<file path="config.mk">
export PLATFORM = asap7
export DESIGN_NAME = music_seq_ctrl
export DESIGN_NICKNAME = d
export VERILOG_FILES = /design/src/rtl/music_pkg.sv /design/src/rtl/note_tone_lut.sv /design/src/rtl/music_seq_ctrl.sv
export SDC_FILE = /design/constraint.sdc
export NUM_CORES = 1
export LEC_CHECK = 0
export BUFFER_PORTS_ARGS = -buffer_cell BUFx2_ASAP7_75t_R
export CAP_MARGIN = 15
export CORE_MARGIN = 0.5
export CORE_UTILIZATION = 65
export CORNER = BC
export DETAILED_ROUTE_END_ITERATION = 10
export HOLD_SLACK_MARGIN = 6.0
export PLACE_DENSITY = 0.86
export SYNTH_ARGS = -nofsm -noshare
export SYNTH_HDL_FRONTEND = slang
export SYNTH_SLANG_ARGS = --single-unit
</file>
<file path="constraint.sdc">
# times in ps, capacitances in fF
create_clock -name clk -period 730 [get_ports clk]
set_clock_uncertainty 15 [all_clocks]
set_input_delay 36.5 -clock clk [delete_from_list [all_inputs] [get_ports clk]]
set_output_delay 36.5 -clock clk [all_outputs]
set_load 1 [all_outputs]
</file>
<file path="src/rtl/music_pkg.sv">
// -----------------------------------------------------------------------------
// music_pkg
// Shared definitions for the song sequencer: sequencer state encoding, note
// and ROM address widths, the seven base pitches (C4..B4) and the function
// that turns a note code into a tone half-period in clock cycles.
// -----------------------------------------------------------------------------
package music_pkg;

  localparam int NOTE_W = 5;   // note code width, 0 = rest
  localparam int ADDR_W = 6;   // song ROM address width (64 entries)
  localparam int HALF_W = 18;  // tone half-period width in clock cycles

  typedef enum logic [2:0] {
    ST_IDLE  = 3'd0,
    ST_FETCH = 3'd1,
    ST_PLAY  = 3'd2,
    ST_PAUSE = 3'd3,
    ST_DONE  = 3'd4
  } state_t;

  // C4 D4 E4 F4 G4 A4 B4 in Hz
  localparam int unsigned BASE_HZ [7] = '{262, 294, 330, 349, 392, 440, 494};

  // Codes 1-7 are the base octave, 8-14 one octave up, 15-21 two octaves up.
  // Everything else is silent (half-period 0).
  function automatic logic [HALF_W-1:0] half_period(input int unsigned clk_hz,
                                                    input logic [NOTE_W-1:0] code);
    int unsigned idx;
    int unsigned freq;
    if (code == '0 || code > NOTE_W'(21)) return '0;
    idx  = 32'(code) - 32'd1;
    freq = BASE_HZ[idx % 7] << (idx / 7);
    return HALF_W'(clk_hz / (2 * freq));
  endfunction

endpackage

</file>
<file path="src/rtl/note_tone_lut.sv">
// -----------------------------------------------------------------------------
// note_tone_lut
// Combinational lookup: note code -> tone half-period in clock cycles.
// The table is fully resolved at elaboration, so no divider is built.
//   code  in  5   note code (0 = rest)
//   half  out 18  half-period in cycles, 0 for silent codes
// -----------------------------------------------------------------------------
module note_tone_lut
  import music_pkg::*;
#(
  parameter int unsigned CLK_HZ = 50_000_000
) (
  input  logic [NOTE_W-1:0] code,
  output logic [HALF_W-1:0] half
);

  logic [HALF_W-1:0] lut [2**NOTE_W];

  for (genvar g = 0; g < 2**NOTE_W; g++) begin : g_lut
    assign lut[g] = half_period(CLK_HZ, NOTE_W'(g));
  end

  assign half = lut[code];

endmodule

</file>
<file path="src/rtl/music_seq_ctrl.sv">
// -----------------------------------------------------------------------------
// music_seq_ctrl
// Steps a registered-output song ROM one entry per beat and turns each note
// code into a square wave on the buzzer pin, with play/pause/stop/loop control.
//
// Ports
//   clk      in   system clock
//   rst      in   synchronous reset, active-high
//   play     in   pulse: start, or resume from pause
//   pause    in   pulse: freeze playback (FETCH/PLAY only)
//   stop     in   pulse: abort to idle (highest priority)
//   loop_en  in   level: wrap to entry 0 after the last entry
//   music    in   note code from the ROM, valid one cycle after cnt changes
//   cnt      out  ROM address
//   note     out  note currently sounding, 0 = silence
//   buzzer   out  square-wave tone
//   playing  out  high in FETCH and PLAY
//   done     out  high in DONE
//
// Build option
//   NOTE_GAP_EN  when defined, the last GAP_CYCLES cycles of every beat are
//                silent so repeated notes are heard separately.
//
// Beat timing: FETCH (2 cycles: address to ROM, ROM to note) + PLAY
// (BEAT_CYCLES-2 cycles) = BEAT_CYCLES per entry. The cycle on which pause
// is accepted still advances the counters; every cycle spent in PAUSE,
// including the one that accepts play, is frozen.
// -----------------------------------------------------------------------------
module music_seq_ctrl
  import music_pkg::*;
#(
  parameter int unsigned CLK_HZ      = 50_000_000,
  parameter int unsigned BEAT_CYCLES = 12_500_000,
  parameter int unsigned SONG_LEN    = 64,
  parameter int unsigned GAP_CYCLES  = 500_000
) (
  input  logic              clk,
  input  logic              rst,
  input  logic              play,
  input  logic              pause,
  input  logic              stop,
  input  logic              loop_en,
  input  logic [NOTE_W-1:0] music,
  output logic [ADDR_W-1:0] cnt,
  output logic [NOTE_W-1:0] note,
  output logic              buzzer,
  output logic              playing,
  output logic              done
);

  localparam int unsigned PLAY_CYCLES = BEAT_CYCLES - 2;
  localparam int          BEAT_W      = $clog2(PLAY_CYCLES);
  localparam logic [BEAT_W-1:0] BEAT_LAST = BEAT_W'(PLAY_CYCLES - 1);
  localparam logic [ADDR_W-1:0] CNT_LAST  = ADDR_W'(SONG_LEN - 1);
  // First PLAY-counter value whose following cycle lies in the silent tail;
  // the buzzer is a register, so silencing is decided one cycle early.
  localparam int unsigned GAP_FROM =
    (GAP_CYCLES < PLAY_CYCLES) ? PLAY_CYCLES - 1 - GAP_CYCLES : 0;

`ifdef NOTE_GAP_EN
  localparam bit GAP_EN = 1'b1;
`else
  localparam bit GAP_EN = 1'b0;
`endif

  state_t            state_q, state_d;
  state_t            resume_q, resume_d;   // FETCH or PLAY to return to
  logic              fcnt_q, fcnt_d;       // FETCH cycle index
  logic [BEAT_W-1:0] bcnt_q, bcnt_d;       // PLAY cycle index
  logic [HALF_W-1:0] tone_q, tone_d;
  logic [ADDR_W-1:0] cnt_d;
  logic [NOTE_W-1:0] note_d;
  logic              buz_d;

  logic [HALF_W-1:0] half;
  logic [HALF_W-1:0] tone_step;
  logic              buz_step;
  logic              in_gap;

  note_tone_lut #(
    .CLK_HZ(CLK_HZ)
  ) u_lut (
    .code(note),
    .half(half)
  );

  assign in_gap = GAP_EN && (GAP_CYCLES != 0) && (state_q == ST_PLAY) &&
                  (bcnt_q >= BEAT_W'(GAP_FROM));

  // One step of the tone oscillator for the note currently held
  always_comb begin
    tone_step = '0;
    buz_step  = 1'b0;
    if (half != '0 && !in_gap) begin
      if (tone_q == half - HALF_W'(1)) begin
        tone_step = '0;
        buz_step  = ~buzzer;
      end else begin
        tone_step = tone_q + HALF_W'(1);
        buz_step  = buzzer;
      end
    end
  end

  always_comb begin
    state_d  = state_q;
    resume_d = resume_q;
    fcnt_d   = fcnt_q;
    bcnt_d   = bcnt_q;
    tone_d   = tone_q;
    cnt_d    = cnt;
    note_d   = note;
    buz_d    = buzzer;

    case (state_q)
      ST_IDLE, ST_DONE: begin
        if (play) begin
          state_d = ST_FETCH;
          cnt_d   = '0;
          fcnt_d  = 1'b0;
          bcnt_d  = '0;
          tone_d  = '0;
          buz_d   = 1'b0;
        end
      end

      ST_FETCH: begin
        // Previous note keeps sounding until the new code is latched
        tone_d = tone_step;
        buz_d  = buz_step;
        if (!fcnt_q) begin
          fcnt_d = 1'b1;
        end else begin
          fcnt_d  = 1'b0;
          note_d  = music;
          tone_d  = '0;
          buz_d   = 1'b0;
          bcnt_d  = '0;
          state_d = ST_PLAY;
        end
      end

      ST_PLAY: begin
        tone_d = tone_step;
        buz_d  = buz_step;
        if (bcnt_q == BEAT_LAST) begin
          bcnt_d = '0;
          if (cnt == CNT_LAST && !loop_en) begin
            state_d = ST_DONE;
            note_d  = '0;
            tone_d  = '0;
            buz_d   = 1'b0;
          end else begin
            state_d = ST_FETCH;
            cnt_d   = (cnt == CNT_LAST) ? '0 : cnt + ADDR_W'(1);
          end
        end else begin
          bcnt_d = bcnt_q + BEAT_W'(1);
        end
      end

      ST_PAUSE: begin
        if (play && !pause) state_d = resume_q;
      end

      default: state_d = ST_IDLE;
    endcase

    // The song finishing wins over a pause arriving on its last cycle
    if (pause && (state_q == ST_FETCH || state_q == ST_PLAY) && state_d != ST_DONE) begin
      resume_d = state_d;
      state_d  = ST_PAUSE;
      buz_d    = 1'b0;
    end

    if (stop) begin
      state_d = ST_IDLE;
      cnt_d   = '0;
      note_d  = '0;
      buz_d   = 1'b0;
      tone_d  = '0;
      fcnt_d  = 1'b0;
      bcnt_d  = '0;
    end
  end

  always_ff @(posedge clk) begin
    if (rst) begin
      state_q  <= ST_IDLE;
      resume_q <= ST_IDLE;
      fcnt_q   <= 1'b0;
      bcnt_q   <= '0;
      tone_q   <= '0;
      cnt      <= '0;
      note     <= '0;
      buzzer   <= 1'b0;
    end else begin
      state_q  <= state_d;
      resume_q <= resume_d;
      fcnt_q   <= fcnt_d;
      bcnt_q   <= bcnt_d;
      tone_q   <= tone_d;
      cnt      <= cnt_d;
      note     <= note_d;
      buzzer   <= buz_d;
    end
  end

  assign playing = (state_q == ST_FETCH) || (state_q == ST_PLAY);
  assign done    = (state_q == ST_DONE);

endmodule
</file>
## Word-level counts from Yosys, hierarchy flattened

Memories as Yosys holds them, arrays and structs flattened.
Cells that the tools add are included.

| word-level totals | value |
|---|---|
| register bits after elaboration | 61 |
| memory bits (read-only) | 576 |
| input bits | 11 |
| output and inout bits | 14 |
| logic and storage cells | 89 |
| memories | 1 |

Memory list:

| memory | words | bits a word | rd ports | clocked after memory_dff | write ports | RTL line | RTL |
|---|---|---|---|---|---|---|---|
| (name not given) | 32 | 18 | 1 | 0 | 0 | note_tone_lut.sv:23 | `assign half = lut[code];` |

| operators by class | value |
|---|---|
| $add $sub $neg | 4 |
| $lt $le $gt $ge | 1 |
| equal/unequal tests | 13 |
| mux-type cells | 38 |
| bitwise gates (word level) | 2 |
| reductions and logical operators | 21 |

Operator list:

| kind | number |
|---|---|
| 2-to-1 mux 18 bit | 8 |
| 2-to-1 mux 24 bit | 3 |
| case mux 24 bit (3 select lines) | 1 |
| case mux 18 bit (3 select lines) | 1 |
| adder 24 x 1 -> 24 bit (second input constant) | 1 |
| equality test 24 bit (second input constant) | 1 |
| 2-to-1 mux 6 bit | 4 |
| adder 18 x 1 -> 18 bit (second input constant) | 1 |
| equality test 18 bit | 1 |
| nonzero test 18 bit | 1 |
| subtractor 18 x 1 -> 18 bit (second input constant) | 1 |
| 2-to-1 mux 3 bit | 5 |
| 2-to-1 mux 5 bit | 3 |
| case mux 3 bit (4 select lines) | 1 |
| case mux 6 bit (2 select lines) | 1 |
| != test 2 bit (second input constant) | 5 |
| case mux 5 bit (2 select lines) | 1 |
| AND reduction 4 bit | 2 |
| 2-to-1 mux 1 bit | 7 |
| adder 6 x 1 -> 6 bit (second input constant) | 1 |
| equality test 3 x 2 -> 1 bit (second input constant) | 2 |
| equality test 6 bit (second input constant) | 1 |
| greater-or-equal comparator 6 bit (second input constant) | 1 |
| inverter 5 -> 6 bit | 1 |
| 17 further kinds | 25 |

## Depth between registers and ports, before layout

Gate-level depths: netlist of the first run.

| logic depth | value |
|---|---|
| depth after elaboration | 11 |
| mapped depth | 12 |
| depth with buffers taken out | 9 |

## Modules after synthesis

From an unflattened synthesis of the first run, not the netlist that was laid out.

| second synthesis, totals | value |
|---|---|
| cells, all modules | 554 |
| area total of the unflattened synthesis | 67.505 sq um |

By module, submodules not included:

| module | times used | cells an instance | area each (sq um) | seq. area each (sq um) |
|---|---|---|---|---|
| music_seq_ctrl | 1 | 442 | 56.352 | 17.788 |
| note_tone_lut | 1 | 112 | 11.154 | 0.000 |

## Worst setup path after synthesis of the first run

OpenSTA, ideal clock, no wires.

| path | value |
|---|---|
| path kind | register to register |
| start point | reg state_q[0] |
| end point | reg tone_q[17] |
| library setup time | 15.4 ps |
| arrival | 307.3 ps |
| data required time | 699.6 ps |
| setup slack | 392.3 ps |
| cell stages (with the launch flop) | 13 |
| path buffers | 3 |
| clock period less this slack | 337.7 ps |
| path through | DFFHQNx1 -> BUFx4f -> AND3x1 -> BUFx6f -> AO21x1 -> BUFx6f -> NAND3x2 -> OR5x1 -> OR5x1 -> OR5x1 -> OR3x1 -> XNOR2x1 -> NOR2x1 |

| on the way | value |
|---|---|
| cells in the longest elaborated chain, start to end | 4 |
| elaborated cells between the ends (all ways) | 9 |
| classes of those cells | eq/ne (4); mux (1); reduce/logical (4) |

Ends and longest elaborated chain:

| element | RTL line | RTL |
|---|---|---|
| start: declaration | music_seq_ctrl.sv:66 | `state_t state_q, state_d;` |
| start signal: assignment | music_seq_ctrl.sv:198 | `state_q <= state_d;` |
| equality test 3 bit / logical NOT 3 bit (equally long branches) | music_seq_ctrl.sv:115 | `case (state_q)` |
| OR reduction 2 bit | music_seq_ctrl.sv:115 |  |
| != test 2 bit (no line) / nonzero test 3 bit (equally long branches) | -- |  |
| AND reduction 2 bit (no line) | -- |  |
| end signal: assignment | music_seq_ctrl.sv:202 | `tone_q <= tone_d;` |
| end: declaration | music_seq_ctrl.sv:70 | `logic [HALF_W-1:0] tone_q, tone_d;` |

Parallel ways exist; a longest one is shown, timed or not.
A chain may end at the register's enable or synchronous reset.

## Final worst setup path of the first run

| path | value |
|---|---|
| start point | reg note[1] |
| end point | reg tone_q[12] |

| on the way | value |
|---|---|
| cells in the longest elaborated chain, start to end | 11 |
| elaborated cells between the ends (all ways) | 13 |
| classes of those cells | add/sub (1); eq/ne (1); mux (8); bitwise (1); reduce/logical (1); memory (1) |

Ends and longest elaborated chain:

| element | RTL line | RTL |
|---|---|---|
| start: declaration | music_seq_ctrl.sv:45 | `output logic [NOTE_W-1:0] note,` |
| start signal: assignment | music_seq_ctrl.sv:204 | `note <= note_d;` |
| inverter 5 -> 6 bit (not written as such) * | note_tone_lut.sv:23 |  |
| memory (32 x 18 bit) * | -- |  |
| 2-to-1 mux 18 bit (not written as such) * (2 in series) | note_tone_lut.sv:23 |  |
| subtractor 18 x 1 -> 18 bit | music_seq_ctrl.sv:95 | `if (tone_q == half - HALF_W'(1)) begin` |
| equality test 18 bit | music_seq_ctrl.sv:95 |  |
| 2-to-1 mux 18 bit | music_seq_ctrl.sv:95 |  |
| 2-to-1 mux 18 bit * | music_seq_ctrl.sv:94 | `if (half != '0 && !in_gap) begin` |
| 2-to-1 mux 18 bit | music_seq_ctrl.sv:148 | `if (cnt == CNT_LAST && !loop_en) begin` |
| 2-to-1 mux 18 bit | music_seq_ctrl.sv:146 | `if (bcnt_q == BEAT_LAST) begin` |
| case mux 18 bit (3 select lines) * | music_seq_ctrl.sv:115 |  |

Mark *: on every way between the ends. The rest lies on a longest branch, timed or not. The select of a mux whose other input is x is not followed.

==> results by group, run 1 <==
Clock network
  • Clock Latency Late Sink: approximately 46 ps
  • CTS H-tree depth: 3
  • CTS root buf: BUFx2
  • Clock Path Buffers: 2
  • TritonCTS Buffers: 9
  • Resized cells post-CTS: 0
  • CTS tree: done
  • Clk pin slew, worst setup/hold paths: 25 ps
  • CTS sink count: slightly above 60

Hold path
  • Hold wc startpoint: music[3]
  • HP Class: in -> reg
  • Hold path depth: 4
  • Hold Crit Endpoint: note[3]

Placed design
  • Hpwl dp: between 700 and 800 um
  • Setup slack at placement: between 300 and 400 ps
  • Placed instance area: 62.4 um2
  • RePlAce Congestion: between 0.5 and 0.6
  • Cells after DPL: 554
  • IO Port Bufs: 24

Yosys
  • Gate Count Post-Synth: between 400 and 500
  • Asr flop ratio synth: 0%
  • Post-synthesis net count: around 500
  • Top-area cell type share of the netlist area: approximately 30%
  • Most area-consuming cells after synthesis: DFFHQNx1 (29%), AND3x1 (5.6%), AND2x2 (4.6%)
  • Mean Syn Cell Area: approximately 0.12 um2
  • Synth warnings: 1
  • Cell taking the most area after synthesis: DFFHQNx1
  • Flops & latches, synth: around 60
  • Post-synth top flop: DFFHQNx1
  • Sequential fraction of the synthesis area: 29.1%
  • Synthesized area: 61.0 um2
  • Netlist cell types: 37

STA
  • Fin. max-slew vios: 0
  • Fin worst setup slack: around 330 ps
  • Fmax: approximately 2500 MHz
  • Final period utilization: between 50% and 60%
  • Final hold violation count: 0
  • Rel. slew slack: between 40% and 50%
  • Slew @ Worst Pin: between 150 and 200 ps
  • Final setup TNS: 0 ps
  • Shortest period the worst path allows: ~400 ps
  • Unrepaired setup endpoints after global routing: false
  • Setup Viol. Count Final: 0

Finish
  • Area Growth Syn to Fin: 6.11%
  • Most frequent cells in the layout: DFFHQNx1 (61), BUFx2 (43), AND3x1 (39)
  • Share of cells above drive strength 1: approximately 34%
  • Register area: 17.8 um2
  • Multi-input logic area: 39.5 um2
  • Fillers: 484
  • NumNets Final: 515
  • Post-route cell area: roughly 65 um2
  • # diodes: 0
  • Final Core Density: between 70% and 80%
  • Most common cell after layout, fill and taps aside: DFFHQNx1
  • Fin cells: between 500 and 600

Global routing
  • Total GRT Usage: 12.0%
  • First-pass GRT wire length: around 1800 um
  • Grt ovf: 0
  • Largest net degree at the start of global routing: 33
  • Vias in the first global route: about 4100

Critical path
  • Endpoint class of the critical path: register
  • R2R cell count: 9
  • CP Data Required Time: ~750 ps
  • Reg-to-reg endpoint: tone_q[12]
  • CP Data Arrival Time: 424 ps
  • CP startpoint kind: register
  • R2r startpoint: note[1]
  • Setup crit start: note[1]
  • R2R setup slack: approximately 330 ps
  • CP Class: reg -> reg
  • Worst-path maximum fanout: 30

Run
  • MaxCap Viol Count: 0

Floorplan
  • Starting Density: around two thirds
  • Core ar.: 90.8 um2
  • Site Rows: 35
  • Top-Level Pins: 25
  • Die boundary width: about 11 um
  • Die Ht: around 11 um
  • Die area: ~110 um2

Power and ir drop
  • PwrDens: about 4000 nW/um2
  • Static leakage: between 40 and 50 nW
  • Peak supply drop: 1.62 mV

Route
  • Router iterations before antenna repair: 5
  • Vias per cell: between 7 and 8
  • 1st-iter DRT viols: about 180
  • DRT antenna net count: 0
  • Routed len/inst: between 1.5 and 2 um
  • Routed vias: about 4500
  • Routed wire length: 1060 um
  • Drc violations: 0

Run status
  • Status: finished, final reports clean
where the power goes:
part | switching, mW | internal [mW]
combinational | 0.0171 | 0.0149
sequential | 0.00300 | 0.126
clock | 0.0471 | 0.0530
synthesized netlist by cell type (10+ instances only):
master    instances
NOR2x1           29
OR3x1            30
INVx1            30
AO21x1           25
DFFHQNx1         61
OR4x1            10
XNOR2x2          14
OR5x1            11
NAND2x1          27
OA21x2           27
BUFx2            26
AND2x2           32
OAI21x1          21
OR2x2            15
AND3x1           39
XOR2x2           17
AND4x1           19
OA211x2          11
through the flow:
| step | hold slack, ps | power [mW] |
|---|---|---|
| after floorplan | 17.8 | 0.163 |
| after CTS | 8.99 | 0.262 |
| after global routing | 8.55 | 0.267 |
| final | 10.4 | 0.261 |
| after detailed placement | 25.7 | 0.165 |
| after global placement | 25.4 | 0.165 |
worst max path at each step:
stage                            end  slack [ps]  cells after the start
after detailed placement  tone_q[17]         330                      9
after floorplan           tone_q[17]         392                     12
final                     tone_q[12]         326                      9
after CTS                 tone_q[12]         332                      9
after global placement     tone_q[1]         337                      9
after global routing       tone_q[1]         314                      9
flip-flops by register name (all words and copies together), names as in the netlist:
signal	flops
buzzer	1
note	5
bcnt_q	24
fcnt_q	1
tone_q	18
resume_q	3
cnt	6
state_q	3
area by class of cell:
cell class / instances / area share (%)
flip-flops and latches: 61 / 27.5
multi-input cells: 369 / 61.0
repair buffers: 33 / 3.71
clock inverters: 1 / 0.158
inverters: 30 / 2.03
clock buffers: 14 / 2.52
well taps: 70 / 3.15
cell families (layout without fill, tap and decap cells):
logic type | count (synthesis) | in the layout | share of synthesized area [%]
AOI/OAI and AO/OA | 117 | 117 | 22.5
xor gates and xnor gates | 32 | 32 | 8.43
adders and majority gates | 1 | 1 | 0.215
buffers and inverters | 60 | 78 | 6.16
DFF | 61 | 61 | 29.1
and+or+nand+nor | 219 | 219 | 33.6
critical path: stages, from the launching register on:
cell and delay [ps]:
DFFHQNx1 104, INVx1 55, AND2x2 35, AO32x1 28
OR3x1 22, OA211x2 27, AND5x1 20, AO31x2 19
NAND2x1 28, AND4x1 31
per-layer routing:
layer | wire, um | track usage, % | share of wire, %
M5 | 19 | 2.66 | 1.8
M6 | 0 | 0 | 0
M2 | 404 | 29.2 | 38
M4 | 89 | 2.45 | 8.4
M3 | 547 | 24.0 | 52
M7 | 0 | 0 | 0
what timing repair did:
item                                    4_1_cts  5_1_grt
endpoints found under the setup margin        0        0
endpoints found under the hold margin        11        0
setup buffers                                 0        0
hold buffers                                  9        0
Power figures use the tool's default switching activity.
==> run 2: changes to the inputs <==
- ABC_AREA: default -> 1
- CORE_UTILIZATION: 65 -> 56
- PLACE_DENSITY: 0.86 -> 0.79
- clock period: 730 -> 350 ps (I/O delays scaled with it)
==> run 2 against run 1 <==
Effect of this change:
- worst setup slack got worse by 320 ps
- via count increased by 20%
- sequential cell count is the same
- synthesized cell count up 27%
- first-iteration DRC count down 38%
- largest power group unchanged
- critical path type unchanged
- power increased to 2.8 times the previous value
- combinational power rose to 7.3 times the previous value
- non-clock buffer count grew 46
- highest routed layer unchanged
==> results by group, run 2 <==
Global routing
  • Total GRT Usage: about 11%
  • First-pass GRT wire length: around 2200 um
  • Largest net degree at the start of global routing: 24
  • Vias in the first global route: 5013
  • Grt ovf: 0

STA
  • Final period utilization: a little over nine tenths
  • Final setup TNS: 0 ps
  • Fin. max-slew vios: 0
  • Shortest period the worst path allows: around 340 ps
  • Setup Viol. Count Final: 0
  • Fin worst setup slack: around 10 ps
  • Final hold violation count: 0
  • Slew @ Worst Pin: 74.9 ps
  • Fmax: 2940 MHz
  • Unrepaired setup endpoints after global routing: false
  • Rel. slew slack: 76.6%

Finish
  • Number of flip-flops in the largest register: 24
  • NumNets Final: 700
  • Post-route cell area: 79.8 um2
  • Most frequent cells in the layout: INVx1 (86), NAND2x1 (83), DFFHQNx1 (61)
  • Largest registers: bcnt_q (24), tone_q (18), cnt (6)
  • Fillers: 610
  • Most common cell after layout, fill and taps aside: INVx1
  • # diodes: 0
  • Area Growth Syn to Fin: 11.1%
  • Register with the most flip-flops: bcnt_q
  • Share of cells above drive strength 1: ~28%

Critical path
  • R2R cell count: 16
  • Worst-path maximum fanout: 10
  • Setup crit start: note[3]
  • Crit-path cells: BUFx3, INVx3, OAI21x1, NOR2x1, OAI21x1, AOI21x1, BUFx3, AOI21x1, XOR2x2, NOR2x1, NAND2x2, NOR2x1, AOI21x1, NOR2x2, BUFx4f, NOR3x1
  • Reg-to-reg endpoint: tone_q[10]
  • Crit path to: tone_q[10]
  • Endpoint class of the critical path: register
  • CP Data Required Time: 372 ps
  • CP Data Arrival Time: between 300 and 400 ps
  • Slowest CP cell: DFFHQNx1
  • CP Class: reg -> reg
  • CP startpoint kind: register
  • R2r startpoint: note[3]
  • R2R setup slack: around 10 ps
  • Worst path max stage delay: about 48 ps

Clock network
  • TritonCTS Buffers: 9
  • CTS tree: done
  • Clock Path Buffers: 2
  • Clock Latency Late Sink: ~48 ps
  • CTS sink count: 61
  • CTS H-tree depth: 3
  • Clk pin slew, worst setup/hold paths: about 18 ps
  • CTS root buf: BUFx4

Yosys
  • Asr flop ratio synth: 0%
  • Sequential fraction of the synthesis area: 24.8%
  • Netlist cell types: 41
  • Post-synth top flop: DFFHQNx1
  • Flops & latches, synth: 61
  • Cell taking the most area after synthesis: DFFHQNx1
  • Top-count cell post-synth: INVx1
  • Synth warnings: 1
  • Top-area cell type share of the netlist area: 24.8%
  • Most area-consuming cells after synthesis: DFFHQNx1 (25%), NAND2x1 (10%), AOI21x1 (7.3%)
  • Synthesized area: just over 70 um2
  • Leading cell types by count after synthesis: INVx1 (86), NAND2x1 (83), DFFHQNx1 (61)
  • Gate Count Post-Synth: roughly 620
  • Post-synthesis net count: 633
  • Mean Syn Cell Area: about 0.12 um2

Power and ir drop
  • Peak supply drop: about 6.5 mV
  • Static leakage: ~53 nW
  • Clk pwr share: 31.6%
  • Sw frac: a little over a third
  • Psw: approximately 0.25 mW
  • Seq pwr share: roughly 37%
  • Internal: roughly 0.48 mW
  • Logic pwr share: a little under a third
  • PwrDens: between 9000 and 10000 nW/um2

Placed design
  • IO Port Bufs: 24
  • RePlAce Congestion: approximately 0.53
  • Hpwl dp: 997 um
  • Setup slack at placement: between 10 and 15 ps
  • Placed instance area: about 75 um2

Route
  • 1st-iter DRT viols: 110
  • Routed vias: between 5000 and 6000
  • Router iterations before antenna repair: 4
  • Routed len/inst: approximately 1.7 um
  • Routed wire length: 1350 um
  • Drc violations: 0
  • Vias per cell: ~6.9
  • DRT antenna net count: 0

Floorplan
  • Die Ht: ~12 um
  • Core ar.: roughly 120 um2
  • Starting Density: just under 60%
  • Die area: 152 um2
  • Die boundary width: between 10 and 15 um
  • Site Rows: 41
  • Top-Level Pins: 25

Hold path
  • HP Class: in -> reg

Run
  • MaxCap Viol Count: 0

Run status
  • Status: finished, final reports clean
-- run 2: repair_timing --
action,4_1_cts,5_1_grt
setup endpoints to repair,0,9
gates resized for setup,0,3
hold buffers,30,0
setup buffers,0,7
hold endpoints to repair,15,0
-- run 2: area by class of cell --
type / count / area [um2] / area share (%)
clock inverters: 5 / 0.671 / 0.841
repair buffers: 79 / 6.50 / 8.15
clock buffers: 11 / 1.47 / 1.85
well taps: 82 / 2.39 / 3.00
multi-input cells: 444 / 46.7 / 58.5
inverters: 94 / 4.30 / 5.39
flip-flops and latches: 61 / 17.8 / 22.3
-- run 2: kinds of logic (layout without fill, tap and decap cells) --
logic type             Yosys count  count (layout)  share of synthesized area (%)
AND/OR/NAND/NOR                271             272                           36.8
AO/OA/AOI/OAI                  151             151                           23.2
flip-flops                      61              61                           24.8
XOR/XNOR                        21              21                           4.71
buffers and inverters          118             189                           10.5
-- run 2: critical path: cells and delay by family, from the launching register on --
kind                      cells  cell delay [ps]
AOI/OAI and AO/OA             5               66
xor gates and xnor gates      1               26
buffers and inverters         4               97
DFF                           1               48
and+or+nand+nor               6               68
-- run 2: through the flow --
| step | total power [mW] | hold slack [ps] | instances | utilization, % |
|---|---|---|---|---|
| after floorplan | 0.479 | -2.77 | 622 | - |
| after global placement | 0.493 | 19.4 | 722 | 60.0 |
| after detailed placement | 0.495 | 20.1 | 722 | 60.0 |
| after CTS | 0.724 | 6.74 | 768 | 63.5 |
| after global routing | 0.748 | 9.95 | 776 | 64.2 |
| final | 0.731 | 8.70 | 776 | 64.2 |
-- run 2: worst min path at each step --
| stage | startpoint | to | slack, ps | cells past startpoint |
|---|---|---|---|---|
| 2_1_floorplan | rst | resume_q[0] | -3 | 1 |
| 3_3_place_gp | rst | resume_q[0] | 19 | 2 |
| 3_5_place_dp | rst | resume_q[0] | 20 | 2 |
| 4_1_cts | play | state_q[2] | 7 | 6 |
| 5_1_grt | play | resume_q[1] | 10 | 6 |
| 6_report | play | state_q[2] | 9 | 6 |
-- run 2: power by group through the flow --
stage	combinational (mW)	clock, mW	sequential, mW
global placement	0.216	0	0.278
CTS	0.224	0.232	0.268
finish	0.232	0.231	0.268
global route	0.240	0.240	0.268
detailed placement	0.217	0	0.278
floorplan	0.202	0	0.277
-- run 2: metal layers --
layer | routed length (um) | GRT usage, %
M2 | 477 | 24.3
M3 | 736 | 25.2
M4 | 113 | 2.73
M5 | 21 | 2.04
M6 | 0 | 0
M7 | 0 | 0
==> run 3: changes to the inputs <==
- CORE_MARGIN: 0.5 -> 1
- CORE_UTILIZATION: 56 -> 62
- PLACE_DENSITY: 0.79 -> 0.82
- clock period: 350 -> 320 ps (I/O delays scaled with it)
==> run 3 against run 2 <==
Effect of this change:
- the run now ends with setup timing unresolved
- die area grew 7.2%
- sequential share of layout area shrank 1.4 points
- clock power grew 33%
- critical endpoint is now tone_q[14]
- combinational power grew 22%
==> results by group, run 3 (synthesis gave the netlist of run 2 again) <==
Clock network
  • CTS root buf: BUFx4
  • Clock Latency Late Sink: between 40 and 50 ps
  • Clock Path Buffers: 2
  • Clk pin slew, worst setup/hold paths: ~17 ps
  • TritonCTS Buffers: 9
  • CTS H-tree depth: 3
  • CTS sink count: 61
  • CTS tree: done

STA
  • Fmax: 3090 MHz
  • Rel. slew slack: approximately three quarters
  • Final hold violation count: 0
  • Final period utilization: 101%
  • Setup Viol. Count Final: 3
  • Unrepaired setup endpoints after global routing: true
  • Fin. max-slew vios: 0
  • Slew @ Worst Pin: roughly 75 ps
  • Fin worst setup slack: -3.18 ps
  • Shortest period the worst path allows: about 320 ps

Critical path
  • CP Data Arrival Time: 346 ps
  • Slowest CP cell: DFFHQNx1
  • Endpoint class of the critical path: register
  • Worst-path maximum fanout: 6
  • CP Class: reg -> reg
  • Worst path max stage delay: 40 ps
  • Crit-path cells: BUFx6f, BUFx6f, BUFx6f, NOR3x2, NAND2x2, NAND2x1, NOR2x1, NOR2x2, AOI21x1, XOR2x2, NOR2x2, NAND2x2, NOR2x2, AOI21x1, NOR2x2, BUFx6f, NOR3x1
  • Buffers & Inverters on Critical Path: 4
  • Delay-heaviest family, CP: simple AND/OR/NAND/NOR gates
  • CP Data Required Time: 342 ps
  • CP startpoint kind: register

Route
  • WL M2: around 550 um
  • Routed wire length: about 1600 um
  • Drc violations: 0
  • DRT antenna net count: 0
  • Routed len/inst: approximately 1.9 um
  • Router iterations before antenna repair: 3
  • 1st-iter DRT viols: 78
  • M4 wire len: 165 um
  • Vias per cell: 7.06
  • Routed vias: 5750
  • DR WL M3: 812 um

Run status
  • Status: finished with violations
  • Failing checks: setup timing

Finish
  • NumNets Final: roughly 740
  • Register with the most flip-flops: bcnt_q
  • Most frequent cells in the layout: INVx1 (85), NAND2x1 (80), DFFHQNx1 (59)
  • Area Growth Syn to Fin: 18.5%
  • Most common cell after layout, fill and taps aside: INVx1
  • Largest registers: bcnt_q (24), tone_q (18), cnt (6)
  • Share of cells above drive strength 1: between 30 and 40%
  • Number of flip-flops in the largest register: 24
  • # diodes: 0
  • Post-route cell area: about 85 um2

Global routing
  • Largest net degree at the start of global routing: 24
  • Vias in the first global route: approximately 5200
  • Grt ovf: 0
  • First-pass GRT wire length: around 2300 um
  • Total GRT Usage: a little over a tenth

Placed design
  • RePlAce Congestion: around 0.57
  • Setup slack at placement: -6.94 ps
  • IO Port Bufs: 24
  • Placed instance area: ~77 um2
  • Hpwl dp: 1080 um

Power and ir drop
  • Peak supply drop: around 4.4 mV
  • Static leakage: ~60 nW
  • PwrDens: 10400 nW/um2

Hold path
  • HP Class: in -> reg

Floorplan
  • Starting Density: 63.8%
  • Die boundary width: 12.8 um
  • Die Ht: around 13 um
  • Top-Level Pins: 25
  • Core ar.: about 110 um2
  • Site Rows: 39
  • Die area: approximately 160 um2

Run
  • MaxCap Viol Count: 0
-- run 3: final cells by class --
class	count	area, um2
clock buffers	14	2.26
multi-input cells	444	47.3
repair buffers	121	11.0
inverters	94	4.33
clock inverters	2	0.175
well taps	78	2.27
flip-flops and latches	61	17.8
fillers	499	27.5
-- run 3: worst paths after layout --
check,from,end,depth (start not counted),slack [ps]
setup / recovery,note[0],tone_q[14],17,-3
hold / removal,play,state_q[2],6,9
hold reg to reg,cnt[3],cnt[3],1,26
setup reg to reg,note[0],tone_q[14],17,-3
-- run 3: per-stage QoR --
step                      total power [mW]  utilization [%]  instances  hold slack (ps)  TNS, ps
after CTS                            0.865             73.1        793             6.48        0
after global placement               0.555             68.8        746             16.7    -6.79
after floorplan                      0.524                -        622            -4.27     -152
after global routing                 0.903             75.6        814             8.37     -117
final                                0.883             75.6        814             8.70    -7.32
after detailed placement             0.558             68.8        746             17.3    -77.8
-- run 3: power by group --
part | leakage (nW) | switching, mW | total [mW] | internal (mW)
Clock | 2.13 | 0.117 | 0.307 | 0.190
Combinational | 48.6 | 0.160 | 0.283 | 0.123
Sequential | 10.1 | 0.00315 | 0.294 | 0.290
Total | 60.9 | 0.281 | 0.883 | 0.603
-- run 3: worst reg2reg max path: stages (launching register included) --
cell and delay, ps:
DFFHQNx1 40, BUFx6f 18, BUFx6f 18, BUFx6f 13, NOR3x2 11, NAND2x2 14
NAND2x1 9, NOR2x1 20, NOR2x2 22, AOI21x1 14, XOR2x2 28, NOR2x2 10
NAND2x2 11, NOR2x2 10, AOI21x1 15, NOR2x2 16, BUFx6f 21, NOR3x1 9
-- run 3: per-layer routing --
metal / up-vias / GRT usage (%) / part of all wire (%)
M2: 3101 / 24.7 / 35
M7: - / 0 / 0
M6: 0 / 0 / 0
M3: 360 / 23.0 / 52
M1: 2257 / - / -
M5: 0 / 2.43 / 1.8
M4: 32 / 2.89 / 11
-- run 3: repair_timing --
item                       4_1_cts  5_1_grt
setup buffers                    0       20
setup endpoints to repair       13       19
hold endpoints to repair        16        0
pin swaps                        0       18
hold buffers                    30        0
cloned                           1        1
gates resized for setup          3       17
